### config.mk
export PLATFORM = asap7
export DESIGN_NAME = fetch_stage_flat
export DESIGN_NICKNAME = d
export VERILOG_FILES = /design/src/rtl/fetch_stage_if.sv /design/src/rtl/fetch_stage.sv /design/src/flat_wrapper.sv
export SDC_FILE = /design/constraint.sdc
export NUM_CORES = 1
export LEC_CHECK = 0
export BUFFER_PORTS_ARGS = -buffer_cell BUFx2_ASAP7_75t_R
export CAP_MARGIN = 20
export CORE_MARGIN = 1
export CORE_UTILIZATION = 35
export CORNER = TC
export CTS_BUF_LIST = BUFx8_ASAP7_75t_R
export CTS_CLUSTER_DIAMETER = 10
export CTS_CLUSTER_SIZE = 10
export DETAILED_ROUTE_END_ITERATION = 7
export PLACE_DENSITY = 0.6
export SETUP_SLACK_MARGIN = 10.0
export SYNTH_ARGS = -nofsm -noshare
export SYNTH_HDL_FRONTEND = slang
export SYNTH_SLANG_ARGS = --single-unit
export TNS_END_PERCENT = 30
### constraint.sdc
# times in ps, capacitances in fF
create_clock -name clk -period 330 [get_ports clk]
set_input_delay 33 -clock clk [delete_from_list [all_inputs] [get_ports clk]]
set_output_delay 33 -clock clk [all_outputs]
set_load 3 [all_outputs]
### src/rtl/fetch_stage_if.sv
// Instruction-memory bus between the fetch stage and instruction memory.
interface fetch_stage_if;
    logic        imem_req;
    logic [15:0] imem_addr;
    logic [15:0] imem_data;
    logic        imem_valid;

    modport master (
        output imem_req,
        output imem_addr,
        input  imem_data,
        input  imem_valid
    );

    modport slave (
        input  imem_req,
        input  imem_addr,
        output imem_data,
        output imem_valid
    );
endinterface

### src/rtl/fetch_stage.sv
// Instruction-fetch stage: owns the PC, issues instruction-memory requests,
// and loads the fetch/decode register consumed by decode.
//
// state  | meaning
// FETCH  | requesting the word at pc, accepting it when imem_valid
// DRAIN  | redirect pending; waiting out a stale miss before jumping to target
// HALTED | HLT fetched; no requests until flush or rst
module fetch_stage #(
    parameter logic [15:0] RESET_PC   = 16'h0000,
    parameter logic [15:0] NOP_INSTR  = 16'hE000,
    parameter logic [3:0]  HLT_OPCODE = 4'hF
) (
    input  logic               clk,
    input  logic               rst,
    input  logic               stall,
    input  logic               flush,
    input  logic [15:0]        branch_pc,
    fetch_stage_if.master      bus,
    output logic [15:0]        curr_pc_fd,
    output logic [15:0]        curr_instr_fd,
    output logic               valid_fd,
    output logic               halted,
    output logic               fetch_busy
);

    typedef enum logic [1:0] {
        FETCH  = 2'd0,
        DRAIN  = 2'd1,
        HALTED = 2'd2
    } state_t;

    state_t      state, state_n;
    logic [15:0] pc, pc_n;
    logic [15:0] target, target_n;
    logic [15:0] pc_fd_n, instr_fd_n;
    logic        valid_fd_n;
    logic [15:0] branch_al;

    // Redirect targets are forced to halfword alignment.
    assign branch_al = {branch_pc[15:1], 1'b0};

    // Request side is combinational so a new pc is presented the cycle it loads.
    assign bus.imem_req  = (state != HALTED) && !rst;
    assign bus.imem_addr = pc;
    assign fetch_busy    = bus.imem_req && !bus.imem_valid;
    assign halted        = (state == HALTED);

    // State, PC, redirect target and fetch/decode register.
    always_ff @(posedge clk) begin
        if (rst) begin
            state         <= FETCH;
            pc            <= RESET_PC;
            target        <= 16'h0000;
            curr_pc_fd    <= 16'h0000;
            curr_instr_fd <= NOP_INSTR;
            valid_fd      <= 1'b0;
        end else begin
            state         <= state_n;
            pc            <= pc_n;
            target        <= target_n;
            curr_pc_fd    <= pc_fd_n;
            curr_instr_fd <= instr_fd_n;
            valid_fd      <= valid_fd_n;
        end
    end

    // Next-state logic; flush outranks stall, which outranks normal fetch.
    always_comb begin
        state_n    = state;
        pc_n       = pc;
        target_n   = target;
        pc_fd_n    = curr_pc_fd;
        instr_fd_n = curr_instr_fd;
        valid_fd_n = valid_fd;

        case (state)
            FETCH: begin
                if (flush) begin
                    pc_fd_n    = 16'h0000;
                    instr_fd_n = NOP_INSTR;
                    valid_fd_n = 1'b0;
                    if (bus.imem_valid) begin
                        pc_n = branch_al;
                    end else begin
                        target_n = branch_al;
                        state_n  = DRAIN;
                    end
                end else if (!stall) begin
                    if (bus.imem_valid) begin
                        pc_fd_n    = pc;
                        instr_fd_n = bus.imem_data;
                        valid_fd_n = 1'b1;
                        if (bus.imem_data[15:12] == HLT_OPCODE) begin
                            state_n = HALTED;
                        end else begin
                            pc_n = pc + 16'd2;
                        end
                    end else begin
                        pc_fd_n    = 16'h0000;
                        instr_fd_n = NOP_INSTR;
                        valid_fd_n = 1'b0;
                    end
                end
            end

            DRAIN: begin
                if (flush) begin
                    target_n = branch_al;
                end
                if (flush || !stall) begin
                    pc_fd_n    = 16'h0000;
                    instr_fd_n = NOP_INSTR;
                    valid_fd_n = 1'b0;
                end
                // The stale word is dropped; the newest redirect wins.
                if (bus.imem_valid) begin
                    pc_n    = flush ? branch_al : target;
                    state_n = FETCH;
                end
            end

            HALTED: begin
                if (flush) begin
                    pc_n    = branch_pc;
                    state_n = FETCH;
                end
                if (flush || !stall) begin
                    pc_fd_n    = 16'h0000;
                    instr_fd_n = NOP_INSTR;
                    valid_fd_n = 1'b0;
                end
            end

            default: begin
                state_n = FETCH;
            end
        endcase
    end

endmodule

### src/flat_wrapper.sv
// flat-port wrapper written by rule: the top's interface ports become plain ports
module fetch_stage_flat 
#(
    parameter logic [15:0] RESET_PC   = 16'h0000,
    parameter logic [15:0] NOP_INSTR  = 16'hE000,
    parameter logic [3:0]  HLT_OPCODE = 4'hF
)
  (clk, rst, stall, flush, branch_pc, curr_pc_fd, curr_instr_fd, valid_fd, halted, fetch_busy, bus_imem_req, bus_imem_addr, bus_imem_data, bus_imem_valid);
  fetch_stage_if bus_i ();
  input  logic clk;
  input  logic rst;
  input  logic stall;
  input  logic flush;
  input  logic [15:0] branch_pc;
  output logic [15:0] curr_pc_fd;
  output logic [15:0] curr_instr_fd;
  output logic valid_fd;
  output logic halted;
  output logic fetch_busy;
  output wire logic [$bits(bus_i.imem_req)-1:0] bus_imem_req;
  output wire logic [$bits(bus_i.imem_addr)-1:0] bus_imem_addr;
  input wire logic [$bits(bus_i.imem_data)-1:0] bus_imem_data;
  input wire logic [$bits(bus_i.imem_valid)-1:0] bus_imem_valid;
  assign bus_imem_req = bus_i.imem_req;
  assign bus_imem_addr = bus_i.imem_addr;
  assign bus_i.imem_data = bus_imem_data;
  assign bus_i.imem_valid = bus_imem_valid;
  fetch_stage #(.RESET_PC(RESET_PC), .NOP_INSTR(NOP_INSTR), .HLT_OPCODE(HLT_OPCODE)) u_core (.clk(clk), .rst(rst), .stall(stall), .flush(flush), .branch_pc(branch_pc), .bus(bus_i), .curr_pc_fd(curr_pc_fd), .curr_instr_fd(curr_instr_fd), .valid_fd(valid_fd), .halted(halted), .fetch_busy(fetch_busy));
endmodule
==> results by group, run 1 <==
Outcome
  • Status: finished clean

Clock tree
  • Total CTS buffers: 9
  • CTS tree: built
  • Clock sink count: 67
  • Clock transition at the registers of the reported paths: between 15 and 20 ps
  • Max Buffers Root-to-Sink: 2
  • Post-CTS sizing: 0
  • Hold Buf Count CTS: 0
  • Insertion delay to the later sink of the worst-skew pair: about 54 ps
  • Post-CTS Setup Inserts: 0
  • CTS Root Cell: BUFx8
  • H-Tree Depth: 3

Worst setup path
  • Reg-to-Reg End: u_core.bus.imem_addr[8]$_SDFFE_PP0P_
  • Critical Path Source Type: flop
  • CP max-delay cell: DFFHQNx1
  • CP Cell Sequence: BUFx3 > INVx1 > AND2x2 > NOR2x1 > AND2x2 > BUFx2
  • Worst EP arrival: ~270 ps
  • Reg2reg start: u_core.bus.imem_addr[5]$_SDFFE_PP0P_
  • Crit end category: output port
  • Path depth of the worst reg2reg path: 5
  • Buf+Inv Stages, Crit Path: 3
  • Worst Setup Path Type: flop to output port
  • Critical Path RT: between 200 and 300 ps
  • Critical path's top delay family: buffers and inverters
  • CP max FO: 9
  • Worst reg2reg setup slack: about 45 ps
  • Worst stage delay on the critical path: roughly 56 ps
  • Most used cell, CP: AND2x2

Synth
  • Simple-gate share of the synthesized area: 0.1986
  • Average size of a mapped cell: about 0.12 um2
  • Syn nets: 454
  • Post-synthesis compound-gate area fraction: 0.2849
  • Synth cell types: 28
  • Yosys warning count: 1
  • Xor/xnor cell area share of the yosys netlist: 0.01258
  • Post-synthesis adder-cell area fraction: 0
  • Syn Std Cell Area: around 50 um2
  • Cells after Synth: 417
  • Largest family of logic cells by synthesized area: compound AO/OA/AOI/OAI gates
  • Sequential element share of the synthesized area: 0.3830
  • Flops & latches, synth: 67

Timing
  • Max-slew violations: 0
  • Final TNS setup: 0 ps
  • Hold Slack: 3.724 ps
  • RSZ-0062 raised after global routing: no
  • Rel. slew slack: 0.6331
  • Crit share post-route: 0.9035
  • Final Hold Fails: 0
  • Endpoints failing setup: 0
  • F_max: between 3 and 4 GHz
  • Minimum clock period: between 200 and 300 ps
  • Clk_skew: ~3.3 ps
  • Worst-Margin Slew: around 120 ps

Placed design
  • DP Cell Count: about 580
  • Gp weighted congestion: about 0.56
  • Buffers on Ports: around 90
  • DP HPWL: 826.5 um

Pwr
  • Leak pwr: about 54 nW
  • VDD IR max: between 0.002 and 0.0025 V
  • PD cells: roughly 9200 nW/um2

Routing
  • Via count: 3911
  • Final WL: ~1100 um
  • Via-to-Cell Ratio: about 6.6
  • Starting DRC count in detailed routing: roughly 120
  • DRT antenna net count: 0
  • DRC Markers: 0
  • First-pass DRT Iterations: 4
  • Drt wl/cell: 1.889 um

Die
  • Initial Utilization: 0.3566
  • FP Rows: 44
  • Die W: roughly 14 um
  • Die height: 14.07 um
  • Core region area: about 140 um2
  • Die area: just under 200 um2
  • # IOs: 89

Final layout
  • Multi-input combinational cell area: 25.31 um2
  • Final #Nets: about 540
  • Reg area: 19.54 um2
  • Fillers: ~740
  • Fraction of layout cells with a size suffix above 1: 0.4122
  • Layout area overhead: 20.72%
  • Layout Cells excl Fill: between 500 and 600
  • Most used cells in the layout excluding fill and tap cells: BUFx2, INVx1, DFFHQNx1, AND2x2, OAI22x1
  • Commonest non-fill, non-tap cell in the layout: BUFx2
  • ANT cells: 0

GRT
  • GRT overflow: 0
  • Total global-route track usage: 0.07152
  • Vias in the first global route: between 3000 and 4000
  • First-pass GRT wire length: around 1800 um
  • Largest net degree at the start of global routing: 34

Min path
  • HP Class: input pin to flop
  • Hold Path End: u_core.curr_instr_fd[14]$_SDFFE_PP1P_
  • Hold path startpoint: bus_imem_data[14]
  • WHS Path Cells: 3

Run
  • Max Cap Violations: 0
==> how the worst max path moves through the flow <==
stage	start	endpoint	slack, ps	cells past startpoint
CTS	u_core.state[1]$_SDFFE_PP0P_	fetch_busy	31	6
detailed placement	u_core.bus.imem_addr[5]$_SDFFE_PP0P_	u_core.bus.imem_addr[8]$_SDFFE_PP0P_	50	5
global route	u_core.state[1]$_SDFFE_PP0P_	fetch_busy	20	6
floorplan	u_core.bus.imem_addr[4]$_SDFFE_PP0P_	u_core.bus.imem_addr[8]$_SDFFE_PP0P_	56	5
global placement	u_core.bus.imem_addr[5]$_SDFFE_PP0P_	u_core.bus.imem_addr[8]$_SDFFE_PP0P_	53	5
finish	u_core.state[1]$_SDFFE_PP0P_	fetch_busy	32	6
==> cells in the mapped netlist <==
library cell / instances / area share
OA211x2: 20 / 0.046
AOI21x1: 8 / 0.018
OA21x2: 19 / 0.038
OAI22x1: 32 / 0.091
INVx1: 84 / 0.072
OR5x1: 3 / 0.0069
BUFx6f: 3 / 0.0086
AO32x1: 8 / 0.018
AO21x1: 15 / 0.026
XNOR2x2: 2 / 0.0063
BUFx2: 27 / 0.039
OR2x2: 4 / 0.0069
AOI22x1: 2 / 0.0057
NAND2x1: 22 / 0.038
BUFx3: 1 / 0.0017
DFFHQNx1: 67 / 0.38
OR3x1: 9 / 0.015
AND3x1: 7 / 0.012
AO222x2: 1 / 0.0034
AND5x1: 2 / 0.0046
OAI21x1: 3 / 0.0069
AND4x1: 3 / 0.0060
AO221x1: 11 / 0.031
OR4x1: 6 / 0.012
AND2x2: 38 / 0.065
NOR2x1: 17 / 0.029
XOR2x2: 2 / 0.0063
NOR2x2: 1 / 0.0029
==> logic make-up after synthesis <==
logic type                Yosys count
AOI/OAI and AO/OA                 119
buffers and inverters             115
and+or+nand+nor                   112
DFF                                67
xor gates and xnor gates            4
==> area by class of cell <==
class / count / share of cell area
clock buffers: 9 / 0.02557
clock inverters: 7 / 0.01349
inverters: 84 / 0.05990
multi-input cells: 235 / 0.4110
flip-flops and latches: 67 / 0.3172
well taps: 88 / 0.04167
repair buffers: 105 / 0.1312
==> metrics by stage <==
step	cell area, um2	utilization	setup slack (ps)	total power, mW
floorplan	51.02	-	56.28	0.3441
global route	61.59	0.4305	20.34	0.5845
CTS	61.59	0.4305	31.09	0.5715
global placement	59.18	0.4137	53.41	0.3676
detailed placement	59.18	0.4137	49.59	0.3680
finish	61.59	0.4305	31.83	0.5666
==> routing by layer <==
layer,track usage,wire [um],vias up
M7,0,0,-
M6,0,0,0
M5,0.02471,45,0
M4,0.03521,121,51
M3,0.1268,476,227
M2,0.1657,480,2061
M1,-,-,1572
==> power by group <==
part / switching [mW] / internal (mW) / total [mW]
clock network: 0.103 / 0.103 / 0.207
registers: 0.00888 / 0.254 / 0.263
logic: 0.0527 / 0.0445 / 0.0972
total: 0.165 / 0.402 / 0.567
==> worst register-to-register path, stage by stage, from the launching register on <==
cell	delay, ps
DFFHQNx1	67
OR5x1	71
OR2x2	38
OA211x2	33
OR4x1	38
OA211x2	36
==> state kept, by name, indices dropped and copies added (netlist names) <==
| signal | cells |
|---|---|
| u_core.state | 2 |
| u_core.curr_pc_fd | 16 |
| u_core.target | 16 |
| u_core.bus.imem_addr | 16 |
| u_core.valid_fd | 1 |
| u_core.curr_instr_fd | 16 |
(Power assumes the default switching activity.)
==> run 2, diff against run 1 <==
--- a/config.mk
+++ b/config.mk
@@ -7,14 +7,14 @@
 export LEC_CHECK = 0
 export BUFFER_PORTS_ARGS = -buffer_cell BUFx2_ASAP7_75t_R
 export CAP_MARGIN = 20
-export CORE_MARGIN = 1
+export CORE_MARGIN = 1.5
 export CORE_UTILIZATION = 35
 export CORNER = TC
 export CTS_BUF_LIST = BUFx8_ASAP7_75t_R
 export CTS_CLUSTER_DIAMETER = 10
 export CTS_CLUSTER_SIZE = 10
 export DETAILED_ROUTE_END_ITERATION = 7
-export PLACE_DENSITY = 0.6
+export PLACE_DENSITY_LB_ADDON = 0.12
 export SETUP_SLACK_MARGIN = 10.0
 export SYNTH_ARGS = -nofsm -noshare
 export SYNTH_HDL_FRONTEND = slang
==> run 2 against run 1 <==
Compared with the run above:
- total power rose by 0.34%
- count of clock-buffer cells in the layout did not move
- via count fell by 1.2%
- clock skew fell by 0.20 ps
- combinational power fell by 0.6%
- first-iteration DRC count rose by 8.9%
- sequential power barely moved
- register-to-register slack barely moved
==> results by group, run 2 (synthesized netlist as in run 1, its figures left out) <==
Pwr
  • PD cells: 9259 nW/um2 (+0.65%)
  • Leak pwr: 54.17 nW (about the same)
  • VDD IR max: 0.002128 V (-7.5%)
  • Power Total: 0.5685 mW (+0.34%)
  • Sequential group share of total power: 0.463 (about the same)
  • Clock group share of total power: 0.367 (+0.002)
  • Switching share of power: 0.2933 (+0.002136)
  • P_sw: 0.1667 mW (+1.1%)
  • Combinational Power Share: 0.170 (-0.002)
  • Internal power: 0.4017 mW (about the same)

Clock tree
  • Hold Buf Count CTS: 0 (unchanged)
  • CTS Root Cell: BUFx8
  • Max Buffers Root-to-Sink: 2 (unchanged)
  • Post-CTS sizing: 0 (unchanged)
  • Post-CTS Setup Inserts: 0 (unchanged)
  • Insertion delay to the later sink of the worst-skew pair: 54 ps (about the same)
  • H-Tree Depth: 3 (unchanged)
  • Total CTS buffers: 9 (unchanged)
  • Clock transition at the registers of the reported paths: 17 ps (about the same)
  • CTS tree: built
  • Clock sink count: 67 (unchanged)

Final layout
  • Layout area overhead: 20.35%
  • Fraction of layout cells with a size suffix above 1: 0.4122 (unchanged)
  • Final #Nets: 539 (unchanged)
  • ANT cells: 0 (unchanged)
  • Most used cells in the layout excluding fill and tap cells: BUFx2, INVx1, DFFHQNx1, AND2x2, OAI22x1
  • Commonest non-fill, non-tap cell in the layout: BUFx2
  • Layout Cells excl Fill: 595 (unchanged)
  • Fin util: 0.4292 (-0.001325)

Timing
  • Minimum clock period: 297.3 ps (-0.8714 ps)
  • Clk_skew: 3.066 ps (-0.2038 ps)
  • F_max: 3.364 GHz (+0.29%)
  • Worst-Margin Slew: 116.8 ps (-0.6374 ps)
  • Max-slew violations: 0 (unchanged)
  • Final TNS setup: 0 ps (unchanged)
  • Rel. slew slack: 0.6351 (+0.001992)
  • Crit share post-route: 0.9009 (-0.002641)
  • RSZ-0062 raised after global routing: no
  • Final WS setup: 32.71 ps (+0.8714 ps)
  • Endpoints failing setup: 0 (unchanged)
  • Final Hold Fails: 0 (unchanged)

Routing
  • Drt wl/cell: 2.005 um (+6.1%)
  • Starting DRC count in detailed routing: 135 (+8.9%)
  • DRC Markers: 0 (unchanged)
  • Via count: 3864 (-1.2%)
  • Final WL: 1193 um (+6.1%)
  • Via-to-Cell Ratio: 6.494 (-1.2%)
  • First-pass DRT Iterations: 3 (-1)
  • DRT antenna net count: 0 (unchanged)

Placed design
  • Gp weighted congestion: 0.5438 (-2.8%)
  • DP HPWL: 881.3 um (+6.6%)
  • Buffers on Ports: 88 (unchanged)
  • DP Cell Count: 579 (unchanged)
  • Place WS: 50.76 ps (+1.163 ps)

Die
  • Die height: 15.07 um (+7.1%)
  • Initial Utilization: 0.3566 (unchanged)
  • Die area: 227.2 um2 (+15%)
  • Core region area: 143.1 um2 (unchanged)
  • Die W: 15.07 um (+7.1%)
  • FP Rows: 44 (unchanged)
  • # IOs: 89 (unchanged)

Worst setup path
  • Crit end category: output port
  • Critical Path Source Type: flop
  • Worst EP arrival: 264 ps (about the same)
  • Critical Path RT: 297 ps (about the same)
  • CP max FO: 9 (unchanged)
  • Worst Setup Path Type: flop to output port

GRT
  • Vias in the first global route: 3517 (-4.8%)
  • Total global-route track usage: 0.06427 (-0.007247)
  • GRT overflow: 0 (unchanged)
  • First-pass GRT wire length: 1860 um (+3.6%)
  • Largest net degree at the start of global routing: 34 (unchanged)

Min path
  • HP Class: input pin to flop

Run
  • Max Cap Violations: 0 (unchanged)

Outcome
  • Status: finished clean
## run 2: power groups by stage
stage                     Sequential, mW  Clock [mW]  Combinational (mW)
after CTS                          0.263       0.213              0.0976
after floorplan                    0.270           0              0.0743
final                              0.263       0.209              0.0966
after detailed placement           0.271           0              0.0972
after global routing               0.264       0.220               0.102
after global placement             0.271           0              0.0972
## run 2: path summary, 6_finish.rpt
path                                      endpoint                                  from  depth (start not counted)  slack (ps)
min          u_core.curr_instr_fd[13]$_SDFFE_PP1P_                     bus_imem_data[13]                          3           3
max reg2reg   u_core.bus.imem_addr[8]$_SDFFE_PP0P_  u_core.bus.imem_addr[5]$_SDFFE_PP0P_                          5          46
max                                     fetch_busy          u_core.state[1]$_SDFFE_PP0P_                          6          33
min reg2reg          u_core.target[0]$_SDFFE_PP0P_         u_core.target[0]$_SDFFE_PP0P_                          2          60
## run 2: layer usage
| layer | vias up | share of wire | wire length (um) | track usage |
|---|---|---|---|---|
| M2 | 2024 | 0.47 | 557 | 0.1592 |
| M1 | 1572 | - | - | - |
| M4 | 63 | 0.068 | 81 | 0.02218 |
| M6 | 0 | 0 | 0 | 0 |
| M3 | 205 | 0.42 | 503 | 0.1086 |
| M7 | - | 0 | 0 | 0 |
| M5 | 0 | 0.043 | 51 | 0.02604 |
## run 2: area by class of cell
class	instances	area, um2
fillers	783	81.66
repair buffers	105	8.077
clock buffers	9	1.575
inverters	84	3.689
clock inverters	7	0.6415
flip-flops and latches	67	19.54
well taps	88	2.566
multi-input cells	235	25.31
## run 2: worst max-delay path: stages, from the launching register on
cell	delay (ps)
DFFHQNx1	56
BUFx3	31
INVx1	25
AND2x2	34
NOR2x1	17
AND2x2	23
BUFx2	23
## run 2: metrics by stage
step / hold WS [ps] / cell area (um2)
3_5_place_dp: 60.50 / 59.18
6_report: 2.993 / 61.40
3_3_place_gp: 60.67 / 59.18
4_1_cts: 1.378 / 61.40
5_1_grt: 1.560 / 61.40
2_1_floorplan: 40.75 / 51.02
==> run 3, diff against run 2 <==
--- a/config.mk
+++ b/config.mk
@@ -7,7 +7,7 @@
 export LEC_CHECK = 0
 export BUFFER_PORTS_ARGS = -buffer_cell BUFx2_ASAP7_75t_R
 export CAP_MARGIN = 20
-export CORE_MARGIN = 1.5
+export CORE_ASPECT_RATIO = 0.8
 export CORE_UTILIZATION = 35
 export CORNER = TC
 export CTS_BUF_LIST = BUFx8_ASAP7_75t_R
==> run 3 against run 2 <==
Compared with the run above:
- combinational power up 1%
- critical path type unchanged
- sequential share of layout area increased by 0.099 points
- via count up 1.3%
- global-route usage grew 1.0 points
- core utilization up 0.31 points
- total power down 0.21%
- critical path depth is 1 lower
- first-iteration DRC count shrank 4.4%
- count of clock-buffer cells in the layout unchanged
- highest routed layer unchanged
- hold slack improved by 0.15 ps
==> results by group, run 3 (synthesized netlist as in run 1, its figures left out) <==
Clock tree
  • Clock transition at the registers of the reported paths: 16 ps (about the same)
  • H-Tree Depth: 3 (unchanged)
  • Post-CTS Setup Inserts: 0 (unchanged)
  • Clock sink count: 67 (unchanged)
  • Insertion delay to the later sink of the worst-skew pair: 55 ps (about the same)
  • CTS Root Cell: BUFx8
  • CTS tree: built
  • Post-CTS sizing: 0 (unchanged)
  • Hold Buf Count CTS: 0 (unchanged)
  • Max Buffers Root-to-Sink: 2 (unchanged)
  • Total CTS buffers: 9 (unchanged)

GRT
  • GRT overflow: 0 (unchanged)
  • Total global-route track usage: 0.07476 (+0.01049)
  • First-pass GRT wire length: 1863 um (+0.16%)
  • Largest net degree at the start of global routing: 36 (+5.9%)
  • Vias in the first global route: 3636 (+3.4%)

Placed design
  • DP HPWL: 838.6 um (-4.8%)
  • Gp weighted congestion: 0.5578 (+2.6%)
  • Buffers on Ports: 88 (unchanged)
  • Placed cell areas: 58.80 um2 (-0.64%)
  • Place WS: 44.99 ps (-5.768 ps)

Timing
  • Endpoints failing setup: 0 (unchanged)
  • Worst-Margin Slew: 120.3 ps (+3.495 ps)
  • Clk_skew: 2.740 ps (-0.3265 ps)
  • Final TNS setup: 0 ps (unchanged)
  • Minimum clock period: 289.2 ps (-8.061 ps)
  • Final Hold Fails: 0 (unchanged)
  • Crit share post-route: 0.8765 (-0.02443)
  • Final WS setup: 40.77 ps (+8.061 ps)
  • F_max: 3.457 GHz (+2.8%)
  • Max-slew violations: 0 (unchanged)
  • Rel. slew slack: 0.6242 (-0.01092)
  • RSZ-0062 raised after global routing: no

Worst setup path
  • WP depth: 5 (-1)
  • CP max-delay cell: DFFHQNx1
  • Worst stage delay on the critical path: 67 ps (+12 ps)
  • CP max FO: 7 (-2)
  • Critical path's top delay family: simple AND/OR/NAND/NOR gates
  • Worst Setup Path Type: flop to output port
  • CP Cell Sequence: INVx1 > AND2x2 > NOR2x1 > AND2x2 > BUFx2
  • Worst EP arrival: 256 ps (-8 ps)
  • Critical Path Source Type: flop
  • Most used cell, CP: AND2x2
  • Buf+Inv Stages, Crit Path: 2 (-1)
  • Critical Path RT: 297 ps (about the same)
  • Path depth of the worst reg2reg path: 5 (unchanged)
  • Crit end category: output port

Final layout
  • Cell area after layout: 61.21 um2 (-0.31%)
  • Most used cells in the layout excluding fill and tap cells: BUFx2, INVx1, DFFHQNx1, AND2x2, OAI22x1
  • Fillers: 744 (-5.0%)
  • ANT cells: 0 (unchanged)
  • Reg area: 19.54 um2 (unchanged)
  • Final #Nets: 538 (-0.19%)
  • Layout area overhead: 19.98%
  • Fraction of layout cells with a size suffix above 1: 0.4111 (-0.001162)
  • Multi-input combinational cell area: 25.31 um2 (unchanged)
  • Commonest non-fill, non-tap cell in the layout: BUFx2

Pwr
  • VDD IR max: 0.002541 V (+19%)
  • PD cells: 9268 nW/um2 (about the same)
  • Power Total: 0.5673 mW (-0.21%)
  • Leak pwr: 54.07 nW (-0.18%)

Die
  • # IOs: 89 (unchanged)
  • Initial Utilization: 0.3603 (+0.003710)
  • Die area: 198.3 um2 (-13%)
  • Die W: 15.50 um (+2.8%)
  • FP Rows: 39 (-11%)
  • Core region area: 141.6 um2 (-1.0%)
  • Die height: 12.80 um (-15%)

Routing
  • Drt wl/cell: 2.034 um (+1.5%)
  • DRC Markers: 0 (unchanged)
  • DRT antenna net count: 0 (unchanged)
  • First-pass DRT Iterations: 3 (unchanged)
  • Final WL: 1188 um (-0.42%)
  • Via-to-Cell Ratio: 6.702 (+3.2%)
  • Via count: 3914 (+1.3%)
  • Starting DRC count in detailed routing: 129 (-4.4%)

Min path
  • HP Class: input pin to flop
  • WHS Path Cells: 3 (unchanged)

Run
  • Max Cap Violations: 0 (unchanged)

Outcome
  • Status: finished clean
-- run 3: changes by cell type in the layout (fill, tap and decap cells not counted) --
cell          change
INVx5             +1
BUFx3             -1
CKINVDCx5p33      +1
INVx6             -2
-- run 3: layer usage --
layer / track usage / share of wire / up-vias / routed length (um)
M4: 0.03715 / 0.098 / 49 / 117
M1: - / - / 1570 / -
M7: 0 / 0 / - / 0
M3: 0.1208 / 0.40 / 225 / 475
M5: 0.02066 / 0.030 / 0 / 36
M6: 0 / 0 / 0 / 0
M2: 0.1916 / 0.47 / 2070 / 559
-- run 3: worst paths after layout --
| check | endpoint | slack (ps) | start |
|---|---|---|---|
| max | fetch_busy | 41 | u_core.state[1]$_SDFFE_PP0P_ |
| min | u_core.curr_instr_fd[15]$_SDFFE_PP1P_ | 3 | bus_imem_data[15] |
| max reg2reg | u_core.bus.imem_addr[8]$_SDFFE_PP0P_ | 46 | u_core.bus.imem_addr[5]$_SDFFE_PP0P_ |
| min reg2reg | u_core.target[0]$_SDFFE_PP0P_ | 60 | u_core.target[0]$_SDFFE_PP0P_ |
-- run 3: worst min-delay path, delay by kind of cell --
kind	cells	cell delay [ps]
buffers and inverters	1	17
AND/OR/NAND/NOR	1	9
AO/OA/AOI/OAI	1	13
-- run 3: cell type report --
cell class | count | share of cell area
clock buffers | 9 | 0.02573
clock inverters | 7 | 0.01358
inverters | 84 | 0.06027
multi-input cells | 235 | 0.4135
flip-flops and latches | 67 | 0.3192
well taps | 78 | 0.03716
repair buffers | 104 | 0.1305
-- run 3: metrics by stage --
stage / hold WS (ps) / util / instances
6_report: 3.139 / 0.4323 / 584
5_1_grt: 0.1539 / 0.4323 / 584
4_1_cts: 1.256 / 0.4323 / 584
3_5_place_dp: 59.70 / 0.4153 / 568
3_3_place_gp: 58.83 / 0.4153 / 568
2_1_floorplan: 40.75 / - / 417
-- run 3: power breakdown --
part	total [mW]	leakage, nW	internal (mW)	switching, mW
registers	0.263	14.9	0.254	0.00883
logic	0.0976	36.3	0.0443	0.0533
clock network	0.207	2.88	0.103	0.104
total	0.567	54.1	0.401	0.166
